--- src/rtl/operand_stage_if.sv ---
// Bundle of every non-clock signal around the operand stage.
// The slave modport is the stage's view. The master modport is the view of
// the surrounding pipeline, register file and hazard control.
interface operand_stage_if #(
  parameter int AWIDTH = 5,
  parameter int DWIDTH = 32,
  parameter int CWIDTH = 16
);
  // Decoded instruction fields from ID
  logic              id_valid;
  logic [AWIDTH-1:0] id_rs1;
  logic [AWIDTH-1:0] id_rs2;
  logic [AWIDTH-1:0] id_rd;
  logic              id_use_rs1;
  logic              id_use_rs2;
  logic              id_regw;
  logic              id_memread;
  logic [DWIDTH-1:0] id_imm;
  logic [DWIDTH-1:0] id_pc;
  logic [CWIDTH-1:0] id_ctrl;
  logic              id_ready;

  // Register-file read ports
  logic [AWIDTH-1:0] addrA;
  logic [AWIDTH-1:0] addrB;
  logic [DWIDTH-1:0] dataA;
  logic [DWIDTH-1:0] dataB;

  // Forwarding sources from the later stages
  logic              exm_regw;
  logic [AWIDTH-1:0] exm_rd;
  logic [DWIDTH-1:0] exm_result;
  logic              mwb_regw;
  logic [AWIDTH-1:0] mwb_rd;
  logic [DWIDTH-1:0] mwb_result;

  // Pipeline control
  logic              flush;
  logic              ex_stall;

  // EX-stage register outputs
  logic              ex_valid;
  logic [DWIDTH-1:0] ex_rs1_val;
  logic [DWIDTH-1:0] ex_rs2_val;
  logic [DWIDTH-1:0] ex_imm;
  logic [DWIDTH-1:0] ex_pc;
  logic [AWIDTH-1:0] ex_rd;
  logic              ex_regw;
  logic              ex_memread;
  logic [CWIDTH-1:0] ex_ctrl;
  logic [15:0]       stall_cnt;

  modport slave (
    input  id_valid, id_rs1, id_rs2, id_rd, id_use_rs1, id_use_rs2,
    input  id_regw, id_memread, id_imm, id_pc, id_ctrl,
    output id_ready,
    output addrA, addrB,
    input  dataA, dataB,
    input  exm_regw, exm_rd, exm_result, mwb_regw, mwb_rd, mwb_result,
    input  flush, ex_stall,
    output ex_valid, ex_rs1_val, ex_rs2_val, ex_imm, ex_pc, ex_rd,
    output ex_regw, ex_memread, ex_ctrl, stall_cnt
  );

  modport master (
    output id_valid, id_rs1, id_rs2, id_rd, id_use_rs1, id_use_rs2,
    output id_regw, id_memread, id_imm, id_pc, id_ctrl,
    input  id_ready,
    input  addrA, addrB,
    output dataA, dataB,
    output exm_regw, exm_rd, exm_result, mwb_regw, mwb_rd, mwb_result,
    output flush, ex_stall,
    input  ex_valid, ex_rs1_val, ex_rs2_val, ex_imm, ex_pc, ex_rd,
    input  ex_regw, ex_memread, ex_ctrl, stall_cnt
  );
endinterface

--- src/rtl/operand_stage.sv ---
// Operand stage sitting between ID and EX.
// - Reads the register file combinationally.
// - Resolves forwarding from the EX/MEM and MEM/WB stages.
// - Detects load-use hazards and inserts bubbles for them.
// - Registers the selected operands into the EX pipeline register.
module operand_stage #(
  parameter int AWIDTH = 5,
  parameter int DWIDTH = 32,
  parameter int CWIDTH = 16
) (
  input logic              clk,
  input logic              rst,
  operand_stage_if.slave   bus
);

  // ---------------------------------------------------------------------
  // EX pipeline register state
  // ---------------------------------------------------------------------
  logic              ex_valid_q,   ex_valid_d;
  logic              ex_regw_q,    ex_regw_d;
  logic              ex_memread_q, ex_memread_d;
  logic [DWIDTH-1:0] ex_rs1_val_q, ex_rs1_val_d;
  logic [DWIDTH-1:0] ex_rs2_val_q, ex_rs2_val_d;
  logic [DWIDTH-1:0] ex_imm_q,     ex_imm_d;
  logic [DWIDTH-1:0] ex_pc_q,      ex_pc_d;
  logic [AWIDTH-1:0] ex_rd_q,      ex_rd_d;
  logic [CWIDTH-1:0] ex_ctrl_q,    ex_ctrl_d;
  logic [15:0]       stall_cnt_q,  stall_cnt_d;

  // ---------------------------------------------------------------------
  // Per-source operand inputs
  // ---------------------------------------------------------------------
  // Index 0 is rs1, which uses read port A.
  // Index 1 is rs2, which uses read port B.
  logic [AWIDTH-1:0] src_addr [2];
  logic [DWIDTH-1:0] src_rf   [2];
  logic              src_use  [2];

  assign src_addr[0] = bus.id_rs1;
  assign src_addr[1] = bus.id_rs2;
  assign src_rf[0]   = bus.dataA;
  assign src_rf[1]   = bus.dataB;
  assign src_use[0]  = bus.id_use_rs1;
  assign src_use[1]  = bus.id_use_rs2;

  // The read addresses come straight from decode.
  // The register file answers within the same cycle.
  assign bus.addrA = bus.id_rs1;
  assign bus.addrB = bus.id_rs2;

  // ---------------------------------------------------------------------
  // Forwarding muxes and load-use match, one copy per source operand
  // ---------------------------------------------------------------------
  genvar gi;
  generate
    for (gi = 0; gi < 2; gi++) begin : g_src
      logic [DWIDTH-1:0] val;
      logic              exm_hit;
      logic              mwb_hit;
      logic              load_hit;

      // A producer writing x0 never forwards.
      // This holds even if its regw bit is set.
      assign exm_hit = bus.exm_regw && (bus.exm_rd != '0) &&
                       (bus.exm_rd == src_addr[gi]);
      assign mwb_hit = bus.mwb_regw && (bus.mwb_rd != '0) &&
                       (bus.mwb_rd == src_addr[gi]);

      // Operand priority, highest first:
      // x0, then the youngest producer (EX/MEM), then MEM/WB,
      // then the register file.
      always_comb begin
        val = src_rf[gi];
        if (src_addr[gi] == '0) begin
          val = '0;
        end else if (exm_hit) begin
          val = bus.exm_result;
        end else if (mwb_hit) begin
          val = bus.mwb_result;
        end
      end

      // This operand is actually read, and it names the load now in EX.
      assign load_hit = src_use[gi] && (src_addr[gi] == ex_rd_q);
    end
  endgenerate

  // ---------------------------------------------------------------------
  // Load-use hazard and decode handshake
  // ---------------------------------------------------------------------
  logic hazard;

  // A load in EX has no data yet for a dependent instruction in ID.
  // That instruction must wait one cycle.
  assign hazard = bus.id_valid && ex_valid_q && ex_memread_q &&
                  (ex_rd_q != '0) &&
                  (g_src[0].load_hit || g_src[1].load_hit);

  assign bus.id_ready = !bus.ex_stall && !hazard;

  // ---------------------------------------------------------------------
  // Next-state selection for the EX pipeline register
  // ---------------------------------------------------------------------
  // The cases are checked in priority order: flush, stall, hazard, capture.
  // rst is handled in the register process.
  always_comb begin
    ex_valid_d   = ex_valid_q;
    ex_regw_d    = ex_regw_q;
    ex_memread_d = ex_memread_q;
    ex_rs1_val_d = ex_rs1_val_q;
    ex_rs2_val_d = ex_rs2_val_q;
    ex_imm_d     = ex_imm_q;
    ex_pc_d      = ex_pc_q;
    ex_rd_d      = ex_rd_q;
    ex_ctrl_d    = ex_ctrl_q;
    stall_cnt_d  = stall_cnt_q;

    if (bus.flush) begin
      // Squash.
      // Data fields are left as they are, since nothing consumes them.
      ex_valid_d   = 1'b0;
      ex_regw_d    = 1'b0;
      ex_memread_d = 1'b0;
    end else if (bus.ex_stall) begin
      // Downstream is busy, so everything holds (the defaults above).
      ex_valid_d   = ex_valid_q;
    end else if (hazard) begin
      // Insert a bubble and count it.
      // The counter saturates instead of wrapping.
      ex_valid_d   = 1'b0;
      ex_regw_d    = 1'b0;
      ex_memread_d = 1'b0;
      if (stall_cnt_q != 16'hFFFF) begin
        stall_cnt_d = stall_cnt_q + 16'd1;
      end
    end else begin
      // Capture.
      // Forwarding is sampled now. An instruction that waited therefore
      // picks up whatever producer is current at this cycle.
      ex_valid_d   = bus.id_valid;
      ex_regw_d    = bus.id_regw & bus.id_valid;
      ex_memread_d = bus.id_memread & bus.id_valid;
      ex_rs1_val_d = g_src[0].val;
      ex_rs2_val_d = g_src[1].val;
      ex_imm_d     = bus.id_imm;
      ex_pc_d      = bus.id_pc;
      ex_rd_d      = bus.id_rd;
      ex_ctrl_d    = bus.id_ctrl;
    end
  end

  // ---------------------------------------------------------------------
  // EX pipeline register with synchronous reset
  // ---------------------------------------------------------------------
  // Reset takes priority over every other case.
  // It discards any instruction in flight.
  always_ff @(posedge clk) begin
    if (rst) begin
      ex_valid_q   <= 1'b0;
      ex_regw_q    <= 1'b0;
      ex_memread_q <= 1'b0;
      ex_rs1_val_q <= '0;
      ex_rs2_val_q <= '0;
      ex_imm_q     <= '0;
      ex_pc_q      <= '0;
      ex_rd_q      <= '0;
      ex_ctrl_q    <= '0;
      stall_cnt_q  <= '0;
    end else begin
      ex_valid_q   <= ex_valid_d;
      ex_regw_q    <= ex_regw_d;
      ex_memread_q <= ex_memread_d;
      ex_rs1_val_q <= ex_rs1_val_d;
      ex_rs2_val_q <= ex_rs2_val_d;
      ex_imm_q     <= ex_imm_d;
      ex_pc_q      <= ex_pc_d;
      ex_rd_q      <= ex_rd_d;
      ex_ctrl_q    <= ex_ctrl_d;
      stall_cnt_q  <= stall_cnt_d;
    end
  end

  // ---------------------------------------------------------------------
  // Outputs come directly from flops
  // ---------------------------------------------------------------------
  assign bus.ex_valid   = ex_valid_q;
  assign bus.ex_regw    = ex_regw_q;
  assign bus.ex_memread = ex_memread_q;
  assign bus.ex_rs1_val = ex_rs1_val_q;
  assign bus.ex_rs2_val = ex_rs2_val_q;
  assign bus.ex_imm     = ex_imm_q;
  assign bus.ex_pc      = ex_pc_q;
  assign bus.ex_rd      = ex_rd_q;
  assign bus.ex_ctrl    = ex_ctrl_q;
  assign bus.stall_cnt  = stall_cnt_q;

endmodule

--- src/flat_wrapper.sv ---
// flat-port wrapper written by rule: the top's interface ports become plain ports
module operand_stage_flat 
#(
  parameter int AWIDTH = 5,
  parameter int DWIDTH = 32,
  parameter int CWIDTH = 16
)
  (clk, rst, bus_id_valid, bus_id_rs1, bus_id_rs2, bus_id_rd, bus_id_use_rs1, bus_id_use_rs2, bus_id_regw, bus_id_memread, bus_id_imm, bus_id_pc, bus_id_ctrl, bus_id_ready, bus_addrA, bus_addrB, bus_dataA, bus_dataB, bus_exm_regw, bus_exm_rd, bus_exm_result, bus_mwb_regw, bus_mwb_rd, bus_mwb_result, bus_flush, bus_ex_stall, bus_ex_valid, bus_ex_rs1_val, bus_ex_rs2_val, bus_ex_imm, bus_ex_pc, bus_ex_rd, bus_ex_regw, bus_ex_memread, bus_ex_ctrl, bus_stall_cnt);
  operand_stage_if #(.AWIDTH(AWIDTH), .DWIDTH(DWIDTH), .CWIDTH(CWIDTH)) bus_i ();
  input logic clk;
  input logic rst;
  input wire logic [$bits(bus_i.id_valid)-1:0] bus_id_valid;
  input wire logic [$bits(bus_i.id_rs1)-1:0] bus_id_rs1;
  input wire logic [$bits(bus_i.id_rs2)-1:0] bus_id_rs2;
  input wire logic [$bits(bus_i.id_rd)-1:0] bus_id_rd;
  input wire logic [$bits(bus_i.id_use_rs1)-1:0] bus_id_use_rs1;
  input wire logic [$bits(bus_i.id_use_rs2)-1:0] bus_id_use_rs2;
  input wire logic [$bits(bus_i.id_regw)-1:0] bus_id_regw;
  input wire logic [$bits(bus_i.id_memread)-1:0] bus_id_memread;
  input wire logic [$bits(bus_i.id_imm)-1:0] bus_id_imm;
  input wire logic [$bits(bus_i.id_pc)-1:0] bus_id_pc;
  input wire logic [$bits(bus_i.id_ctrl)-1:0] bus_id_ctrl;
  output wire logic [$bits(bus_i.id_ready)-1:0] bus_id_ready;
  output wire logic [$bits(bus_i.addrA)-1:0] bus_addrA;
  output wire logic [$bits(bus_i.addrB)-1:0] bus_addrB;
  input wire logic [$bits(bus_i.dataA)-1:0] bus_dataA;
  input wire logic [$bits(bus_i.dataB)-1:0] bus_dataB;
  input wire logic [$bits(bus_i.exm_regw)-1:0] bus_exm_regw;
  input wire logic [$bits(bus_i.exm_rd)-1:0] bus_exm_rd;
  input wire logic [$bits(bus_i.exm_result)-1:0] bus_exm_result;
  input wire logic [$bits(bus_i.mwb_regw)-1:0] bus_mwb_regw;
  input wire logic [$bits(bus_i.mwb_rd)-1:0] bus_mwb_rd;
  input wire logic [$bits(bus_i.mwb_result)-1:0] bus_mwb_result;
  input wire logic [$bits(bus_i.flush)-1:0] bus_flush;
  input wire logic [$bits(bus_i.ex_stall)-1:0] bus_ex_stall;
  output wire logic [$bits(bus_i.ex_valid)-1:0] bus_ex_valid;
  output wire logic [$bits(bus_i.ex_rs1_val)-1:0] bus_ex_rs1_val;
  output wire logic [$bits(bus_i.ex_rs2_val)-1:0] bus_ex_rs2_val;
  output wire logic [$bits(bus_i.ex_imm)-1:0] bus_ex_imm;
  output wire logic [$bits(bus_i.ex_pc)-1:0] bus_ex_pc;
  output wire logic [$bits(bus_i.ex_rd)-1:0] bus_ex_rd;
  output wire logic [$bits(bus_i.ex_regw)-1:0] bus_ex_regw;
  output wire logic [$bits(bus_i.ex_memread)-1:0] bus_ex_memread;
  output wire logic [$bits(bus_i.ex_ctrl)-1:0] bus_ex_ctrl;
  output wire logic [$bits(bus_i.stall_cnt)-1:0] bus_stall_cnt;
  assign bus_i.id_valid = bus_id_valid;
  assign bus_i.id_rs1 = bus_id_rs1;
  assign bus_i.id_rs2 = bus_id_rs2;
  assign bus_i.id_rd = bus_id_rd;
  assign bus_i.id_use_rs1 = bus_id_use_rs1;
  assign bus_i.id_use_rs2 = bus_id_use_rs2;
  assign bus_i.id_regw = bus_id_regw;
  assign bus_i.id_memread = bus_id_memread;
  assign bus_i.id_imm = bus_id_imm;
  assign bus_i.id_pc = bus_id_pc;
  assign bus_i.id_ctrl = bus_id_ctrl;
  assign bus_id_ready = bus_i.id_ready;
  assign bus_addrA = bus_i.addrA;
  assign bus_addrB = bus_i.addrB;
  assign bus_i.dataA = bus_dataA;
  assign bus_i.dataB = bus_dataB;
  assign bus_i.exm_regw = bus_exm_regw;
  assign bus_i.exm_rd = bus_exm_rd;
  assign bus_i.exm_result = bus_exm_result;
  assign bus_i.mwb_regw = bus_mwb_regw;
  assign bus_i.mwb_rd = bus_mwb_rd;
  assign bus_i.mwb_result = bus_mwb_result;
  assign bus_i.flush = bus_flush;
  assign bus_i.ex_stall = bus_ex_stall;
  assign bus_ex_valid = bus_i.ex_valid;
  assign bus_ex_rs1_val = bus_i.ex_rs1_val;
  assign bus_ex_rs2_val = bus_i.ex_rs2_val;
  assign bus_ex_imm = bus_i.ex_imm;
  assign bus_ex_pc = bus_i.ex_pc;
  assign bus_ex_rd = bus_i.ex_rd;
  assign bus_ex_regw = bus_i.ex_regw;
  assign bus_ex_memread = bus_i.ex_memread;
  assign bus_ex_ctrl = bus_i.ex_ctrl;
  assign bus_stall_cnt = bus_i.stall_cnt;
  operand_stage #(.AWIDTH(AWIDTH), .DWIDTH(DWIDTH), .CWIDTH(CWIDTH)) u_core (.clk(clk), .rst(rst), .bus(bus_i));
endmodule
--- config.mk ---
export PLATFORM = ihp-sg13g2
export DESIGN_NAME = operand_stage_flat
export DESIGN_NICKNAME = d
export VERILOG_FILES = /design/src/rtl/operand_stage_if.sv /design/src/rtl/operand_stage.sv /design/src/flat_wrapper.sv
export SDC_FILE = /design/constraint.sdc
export NUM_CORES = 1
export LEC_CHECK = 0
export BUFFER_PORTS_ARGS = -buffer_cell sg13g2_buf_2
export CAP_MARGIN = 25
export CORE_MARGIN = 35
export CORE_UTILIZATION = 30
export CTS_BUF_LIST = sg13g2_buf_4
export CTS_CLUSTER_DIAMETER = 80
export DETAILED_ROUTE_END_ITERATION = 16
export PLACE_DENSITY = 0.53
export SLEW_MARGIN = 20
export SYNTH_ARGS = -nofsm -noshare
export SYNTH_HDL_FRONTEND = slang
export SYNTH_SLANG_ARGS = --single-unit
--- constraint.sdc ---
create_clock -name clk -period 2.9 [get_ports clk]
set_input_delay 0.87 -clock clk [delete_from_list [all_inputs] [get_ports clk]]
set_output_delay 0.87 -clock clk [all_outputs]
set_load 0.03 [all_outputs]
### Word-level counts from Yosys, hierarchy flattened

Index checks and enable logic that the tools add are counted.

| word-level totals | value |
|---|---|
| input bits | 244 |
| word-level logic and storage cells | 56 |
| output and inout bits | 179 |
| register bits after elaboration | 168 |

| cells by class | value |
|---|---|
| reductions and logical operators | 24 |
| muxes and demuxes | 9 |
| bitwise gates (word level) | 5 |
| equal/unequal tests | 7 |
| add/subtract/negate cells | 1 |

Operators with widths:

| kind | count |
|---|---|
| 32-bit two-way mux | 6 |
| 5-bit equality test | 6 |
| 16-bit by 1-bit adder with 16-bit output, second input constant | 1 |
| 16-bit inequality test, second input constant | 1 |
| 5-bit nonzero test | 3 |
| 1-bit logical AND | 13 |
| 5-bit zero test | 2 |
| 4-bit AND reduction | 1 |
| 1-bit two-way mux | 3 |
| 1-bit NOT | 3 |
| 3-bit AND reduction | 1 |
| 1-bit bitwise AND | 2 |
| 1-bit zero test | 2 |
| 2-bit OR reduction | 1 |
| 1-bit logical OR | 1 |

### Logic depth before layout (Yosys ltp)

Gate-level depths: netlist of run 1.

| logic depth | value |
|---|---|
| depth after elaboration | 6 |
| gate-level depth with buffers | 10 |
| gate-level depth less buffers | 6 |

### Worst setup path before layout of run 1

OpenSTA, ideal clock, no wires.

| timing path | value |
|---|---|
| kind | input to output |
| start | in bus_id_rs1[0] |
| end | out bus_id_ready |
| arrival time | 1.539 ns |
| slack | 0.491 ns |
| stages | 6 |
| buffers on the path | 1 |
| data required time | 2.030 ns |
| cells stage by stage | xor2_1 -> nor4_2 -> a22oi_1 -> buf_4 -> nor2_2 -> nor2_1 |

| between the ends | value |
|---|---|
| longest elaborated chain between the ends | 6 |

Ends and longest elaborated chain:

| element | RTL line | text |
|---|---|---|
| start: declaration | flat_wrapper.sv:13 | `input wire logic [$bits(bus_i.id_rs1)-1:0] bus_id_rs1;` |
| 5-bit equality test | operand_stage.sv:84 | `assign load_hit = src_use[gi] && (src_addr[gi] == ex_rd_q);` |
| 1-bit logical AND | operand_stage.sv:84 |  |
| 1-bit logical OR | operand_stage.sv:97 | `(g_src[0].load_hit \|\| g_src[1].load_hit);` |
| 1-bit logical AND | operand_stage.sv:96 | `(ex_rd_q != '0) &&` |
| 1-bit zero test | operand_stage.sv:99 | `assign bus.id_ready = !bus.ex_stall && !hazard;` |
| 1-bit logical AND | operand_stage.sv:99 |  |
| end: declaration | flat_wrapper.sv:23 | `output wire logic [$bits(bus_i.id_ready)-1:0] bus_id_ready;` |

No other way between the ends.

### Worst setup path in the final report of run 1

| timing path | value |
|---|---|
| start | in bus_id_rs1[3] |
| end | out bus_id_ready |

Same word-level chain as after synthesis.

==> impl_results.md, run 1 <==
* Status: complete, but fails checks
* Failing checks: max-fanout violations
* Dpl hpwl at 48,800 µm
* Chip Width at around 300 µm
* Largest net degree at the start of global routing at 17
* Setup Skew at between 0.01 and 0.015 ns
* Worst-Margin Slew at 0.587 ns
* ANT nets after route at 0
* Drt wl/cell at ~36 µm
* Root buf cell: buf_4
* XOR/XNOR Fraction of Synth Area at 2.71%
* Top layer in use: Metal4
* Initial Util at 30.6%
* Die Span Y at 305 µm
* First-pass GRT wire length at 75,900 µm
* Top-area cell type share of the netlist area at 49.5%
* Routability congestion estimate at about 0.61
* Post-synthesis simple-gate area fraction at between 15 and 20%
* Cells after Synth at 891
* Final Critical Period at 2.59 ns
* Highest clock rate at 386 MHz
* Core Area at 0.0542 mm²
* CTS tree: built
* Switch Pwr at between 1000 and 1500 µW
* Leakage at around 2.1 µW
* Post-Syn Area at 0.0166 mm²
* Top post-synthesis cells by area: dfrbpq_1 (50%), mux2_1 (16%), o21ai_1 (7.7%), and2_1 (4.9%), nand2b_1 (3.7%)
* Residual DRC at 0
* H-tree levels at 5
* Cell variety after synth at 35
* Row cnt at 61
* Clock transition at the registers of the reported paths at 0.05 ns
* Data required, critical path at 2.03 ns
* Reg power frac at 63.1%
* Hold depth at 2
* R2R Path Start: u_core.bus.ex_rd[0]
* HP Class: register to register
* Fin util at 41.0%
* Total gr overflow at 0
* Overall routing resource usage at around 7.6%
* Clk sink count at roughly 170
* Arrival time of the worst setup path at between 1.5 and 2 ns
* DIE AREA at 0.0933 mm²
* Vias in the first global route at around 8,700
* Comb power frac at 12.9%
* Metal2 wire length at 27,300 µm
* Clk pwr share at 24.1%
* Max Buffers Root-to-Sink at 3
* CTS Hold Buffers Added at 0
* ANT cells at 0
* DRT iter0 DRCs at 309
* Max-fanout violation count at 1
* CP endpoint: bus_id_ready
* P_int at ~4200 µW
* PortBufs at 422
* Mux share of post-synthesis cell area at 16.9%
* Fin. Hold Viols at 0
* CP Launch Type: input port
* Post-DR vias/cell at roughly 5.1
* Cell count after placement at 1,503
* Reg-to-reg endpoint: u_core.bus.ex_rs1_val[29]
* Fraction of layout cells with a size suffix above 1 at 32.2%
* P&R area growth vs syn at 33.9%
* Crit path capture type: output pin
* Post-synthesis sequential area ratio at 49.5%
* Post-cts resize count at 0
* Cell taking the most area after synthesis: dfrbpq_1
* Switching share of power at 19.6%
* Worst Setup SP: bus_id_rs1[3]
* Main combinational cell family by area after synthesis: multiplexers
* Post-synthesis compound-gate area fraction at 8.43%
* PD cells at between 200 and 250 mW/mm²
* Clock latency on the worst-skew pair at about 0.40 ns
* Final period util at 89.3%
* Fin Setup TNS at 0 ns
* Synthesized area per cell at 18.7 µm²
* Final nets at 1,798
* Tap cells at 0
* Setup violators final at 0
* Metal4 wire len at 1260 µm
* Slew Viols, Final at 0
* WL final at around 56,000 µm
* Metal3 wire len at around 28,000 µm
* Post-CTS setup repair buffer count at 0
* Fin cells at between 1,500 and 2,000
* Unrepaired setup endpoints after global routing: false
* Slew HR at 76.6%
* Num CTS Buffers at 49
* Worst-path maximum fanout at 5
* Yosys reg bits at 168
* Max VDD drop at roughly 4.2 mV
* Fill count at 3,467
* Vias at 7,987
* Total of max-cap violations at 0
* DRT Pass-1 Iters at 4
* R2R setup slack at 0.89 ns
* Top Ports at roughly 420
* YS warnings at 1
* Worst r2r path cells at 8
* Crit Path Category: input port to output pin
* Initial antenna violation count at 0
worst min-delay path by stage:
stage	to	start
CTS	u_core.bus.ex_rs1_val[16]	u_core.bus.ex_rs1_val[16]
floorplan	u_core.bus.ex_regw	u_core.bus.ex_regw
detailed placement	u_core.bus.ex_rs1_val[16]	u_core.bus.ex_rs1_val[16]
global placement	u_core.bus.ex_rs2_val[26]	u_core.bus.ex_rs2_val[26]
finish	u_core.bus.ex_rs2_val[24]	u_core.bus.ex_rs2_val[24]
global route	u_core.bus.ex_rs2_val[8]	u_core.bus.ex_rs2_val[8]
sequential cells by signal (all words and copies together), names as in the netlist:
signal	cells
u_core.bus.ex_regw	1
u_core.bus.ex_imm	32
u_core.bus.ex_pc	32
u_core.bus.ex_valid	1
u_core.bus.stall_cnt	16
u_core.bus.ex_rs1_val	32
u_core.bus.ex_rd	5
u_core.bus.ex_ctrl	16
u_core.bus.ex_rs2_val	32
u_core.bus.ex_memread	1
power by group through the flow:
stage	Combinational, µW	Sequential [µW]	Clock [µW]
after floorplan	304	3410	0
after global placement	669	3320	0
after detailed placement	671	3330	0
after CTS	674	3280	1300
after global routing	725	3290	1390
final	669	3280	1250
Yosys cell counts, drive strengths merged:
cell,n
nor4,10
mux2,154
nand3b,1
inv,15
tiehi,1
nand2,73
nand3,1
o21ai,141
or3,5
and3,3
nand2b,68
and4,5
xor2,18
nor3,8
a221oi,1
xnor2,13
or2,2
and2,89
nand4,12
or4,1
nor2,11
nor2b,5
a22oi,1
a21oi,10
dfrbpq,168
buf,75
stage by stage:
| step | area, µm² | total power, µW | hold slack (ns) | worst slack (ns) |
|---|---|---|---|---|
| 2_1_floorplan | 17800 | 3710 | 0.351 | 0.491 |
| 3_3_place_gp | 21500 | 3990 | 0.274 | 0.253 |
| 3_5_place_dp | 21500 | 4000 | 0.276 | 0.238 |
| 4_1_cts | 22200 | 5260 | 0.290 | 0.241 |
| 5_1_grt | 22200 | 5410 | 0.303 | 0.181 |
| 6_report | 22200 | 5210 | 0.285 | 0.309 |
placed cells by master (no fill, tap or decap), drive strengths merged:
master / count
nand2: 73
xor2: 18
mux2: 154
inv: 23
or4: 1
xnor2: 13
a22oi: 1
buf: 569
nor4: 10
and4: 5
nand2b: 68
a21oi: 10
nand3: 1
nand3b: 1
nor3: 8
nor2: 11
nand4: 12
or3: 5
tiehi: 168
and2: 89
o21ai: 141
a221oi: 1
nor2b: 5
and3: 3
dfrbpq: 168
or2: 2
per-layer routing:
metal / vias up / global-route usage [%]
Metal5: - / 0
Metal4: 0 / 0.103
Metal3: 83 / 13.8
Metal2: 3584 / 16.9
Metal1: 4320 / -
cells by family after synthesis:
kind of cell / Yosys count
and+or+nand+nor: 294
muxes: 154
DFF: 168
buffers and inverters: 90
other: 1
AOI/OAI and AO/OA: 153
xor gates and xnor gates: 31
final cells by class:
type                            instances  area [µm²]  area share, %
Sequential cell                       168        8230           37.0
Tie cell                              168        1220           5.48
Clock inverter                          8        43.5          0.196
Timing Repair Buffer                  520        4650           20.9
Multi-Input combinational cell        632        7310           32.9
Clock buffer                           49         711           3.20
Inverter                               15        81.6          0.367
critical path: stages:
cell	delay, ns
buf_2	0.09
xor2_1	0.11
nor4_2	0.19
a22oi_1	0.16
nor2_2	0.11
nor2_1	0.05
buf_2	0.12
No activity file was read; power rests on OpenSTA's default activity.
==> run 2, diff against run 1 <==
--- a/config.mk
+++ b/config.mk
@@ -7,12 +7,15 @@
 export LEC_CHECK = 0
 export BUFFER_PORTS_ARGS = -buffer_cell sg13g2_buf_2
 export CAP_MARGIN = 25
+export CELL_PAD_IN_SITES_DETAIL_PLACEMENT = 1
+export CELL_PAD_IN_SITES_GLOBAL_PLACEMENT = 2
+export CORE_ASPECT_RATIO = 1.2
 export CORE_MARGIN = 35
 export CORE_UTILIZATION = 30
 export CTS_BUF_LIST = sg13g2_buf_4
 export CTS_CLUSTER_DIAMETER = 80
 export DETAILED_ROUTE_END_ITERATION = 16
-export PLACE_DENSITY = 0.53
+export PLACE_DENSITY = 0.78
 export SLEW_MARGIN = 20
 export SYNTH_ARGS = -nofsm -noshare
 export SYNTH_HDL_FRONTEND = slang
==> impl_results.md, run 2 (synthesis results as in run 1) <==
* Largest net degree at the start of global routing at 17
* DIE AREA at around 0.093 mm²
* Initial Util at between 30% and 40%
* Slew HR at 78.5%
* Crit Path Category: input port to output pin
* P_int at 4190 µW
* Routability congestion estimate at 0.615
* Clk pwr share at 23.9%
* Status: complete, but fails checks
* Core Area at 0.0543 mm²
* R2R Path Start: u_core.bus.ex_rd[0]
* Num CTS Buffers at 49
* Switching share of power at 19.5%
* Arrival time of the worst setup path at 1.75 ns
* Reg-to-reg endpoint: u_core.bus.ex_rs1_val[9]
* PortBufs at between 400 and 500
* Switch Pwr at 1010 µW
* Vias in the first global route at 9,073
* DRT Pass-1 Iters at 4
* Drt wl/cell at 37.4 µm
* Worst-Margin Slew at 0.539 ns
* Clock transition at the registers of the reported paths at around 0.04 ns
* Data required, critical path at 2.03 ns
* WL final at about 58,000 µm
* Worst r2r path cells at 8
* DRT iter0 DRCs at 302
* Buf/Inv on CP at 2
* HP Class: register to register
* Clock latency on the worst-skew pair at 0.41 ns
* Worst-path maximum fanout at 5
* Root buf cell: buf_4
* ANT cells at 0
* Final period util at between 90% and 100%
* Die Span Y at between 300 and 400 µm
* Final Critical Period at 2.62 ns
* Comb power frac at 12.9%
* Fraction of layout cells with a size suffix above 1 at 32.6%
* CTS Hold Buffers Added at 0
* Clk sink count at roughly 170
* Vias at a little over 8,000
* Most frequent cells in the layout: buf_2 (440), dfrbpq_1 (168), tiehi (168)
* Hold_sp: u_core.bus.ex_rs1_val[24]
* CTS tree: built
* CP Cell Sequence: buf_2 -> xor2_1 -> nor4_2 -> a22oi_1 -> nor2_2 -> nor2_1 -> buf_2
* Fin Setup TNS at 0 ns
* Dpl hpwl at slightly above 50,000 µm
* ANT nets after route at 0
* Setup Skew at 0.0172 ns
* PD cells at 234 mW/mm²
* Top Ports at 423
* Slew Viols, Final at 0
* Max VDD drop at 3.64 mV
* CP Launch Type: input port
* Failing checks: max-fanout violations
* Setup violators final at 0
* R2R setup slack at 0.90 ns
* Chip Width at 285 µm
* Top delay family on crit path: simple AND/OR/NAND/NOR gates
* Total gr overflow at 0
* P&R area growth vs syn at 33.8%
* Max incr delay on CP at ~0.19 ns
* Leakage at 1.98 µW
* Fin. Hold Viols at 0
* Tap cells at 0
* Cell count after placement at 1,500
* Residual DRC at 0
* Hold EP: u_core.bus.ex_rs1_val[24]
* Slowest cell on crit path: nor4_2
* Post-CTS setup repair buffer count at 0
* Max Buffers Root-to-Sink at 3
* Commonest non-fill, non-tap cell in the layout: buf_2
* Overall routing resource usage at 7.95%
* Max-fanout violation count at 1
* Initial antenna violation count at 0
* Cell mode on critical path: buf_2
* Hold depth at 2
* Row cnt at 67
* First-pass GRT wire length at 79,200 µm
* H-tree levels at 5
* Total of max-cap violations at 0
* Unrepaired setup endpoints after global routing: false
* Highest clock rate at 381 MHz
* Post-cts resize count at 0
* Crit path capture type: output pin
* Reg power frac at 63.2%
* Final nets at 1,795
* Fin cells at 1,557
* Post-DR vias/cell at 5.17
run 2: worst max path at each step:
stage | endpoint | from | depth (start not counted)
after detailed placement | u_core.bus.ex_rs2_val[19] | bus_id_rs1[2] | 10
after global placement | u_core.bus.ex_rs2_val[19] | bus_id_rs1[0] | 10
after CTS | bus_id_ready | bus_id_rs1[2] | 7
after floorplan | bus_id_ready | bus_id_rs1[0] | 6
after global routing | bus_id_ready | bus_id_rs1[2] | 7
final | bus_id_ready | bus_id_rs1[2] | 7
run 2: metal layers:
| metal | share of wire (%) | wire (µm) | vias to the layer above | global-route usage [%] |
|---|---|---|---|---|
| Metal1 | - | - | 4309 | - |
| Metal2 | 50 | 29000 | 3682 | 17.9 |
| Metal3 | 49 | 28700 | 65 | 14.2 |
| Metal4 | 0.98 | 571 | 0 | 0 |
| Metal5 | 0 | 0 | - | 0 |
run 2: through the flow:
| stage | instance area, µm² | util, % | hold slack, ns | power (µW) | worst slack, ns |
|---|---|---|---|---|---|
| after floorplan | 17800 | - | 0.351 | 3710 | 0.491 |
| after global placement | 21500 | 39.5 | 0.271 | 3990 | 0.255 |
| after detailed placement | 21500 | 39.5 | 0.277 | 4000 | 0.199 |
| after CTS | 22200 | 40.9 | 0.290 | 5250 | 0.267 |
| after global routing | 22200 | 40.9 | 0.297 | 5410 | 0.221 |
| final | 22200 | 40.9 | 0.282 | 5200 | 0.276 |
run 2: worst min-delay path, cell delays in order, from the launching register on:
cell	delay, ns
dfrbpq_1	0.18
nand2_1	0.03
o21ai_1	0.04
run 2: power by group through the flow:
| stage | clock [µW] | sequential, µW | combinational, µW |
|---|---|---|---|
| 6_report | 1240 | 3290 | 673 |
| 5_1_grt | 1390 | 3290 | 729 |
| 4_1_cts | 1280 | 3280 | 678 |
| 3_5_place_dp | 0 | 3330 | 674 |
| 3_3_place_gp | 0 | 3320 | 671 |
| 2_1_floorplan | 0 | 3410 | 304 |
run 2: area by class of cell:
class                      instances  area (µm²)
tie                              168        1220
inverter                          15        81.6
clock inverter                     8        43.5
fill                            3887       32100
sequential                       168        8230
clock buffer                      49         711
multi-input combinational        632        7310
timing repair buffer             517        4640
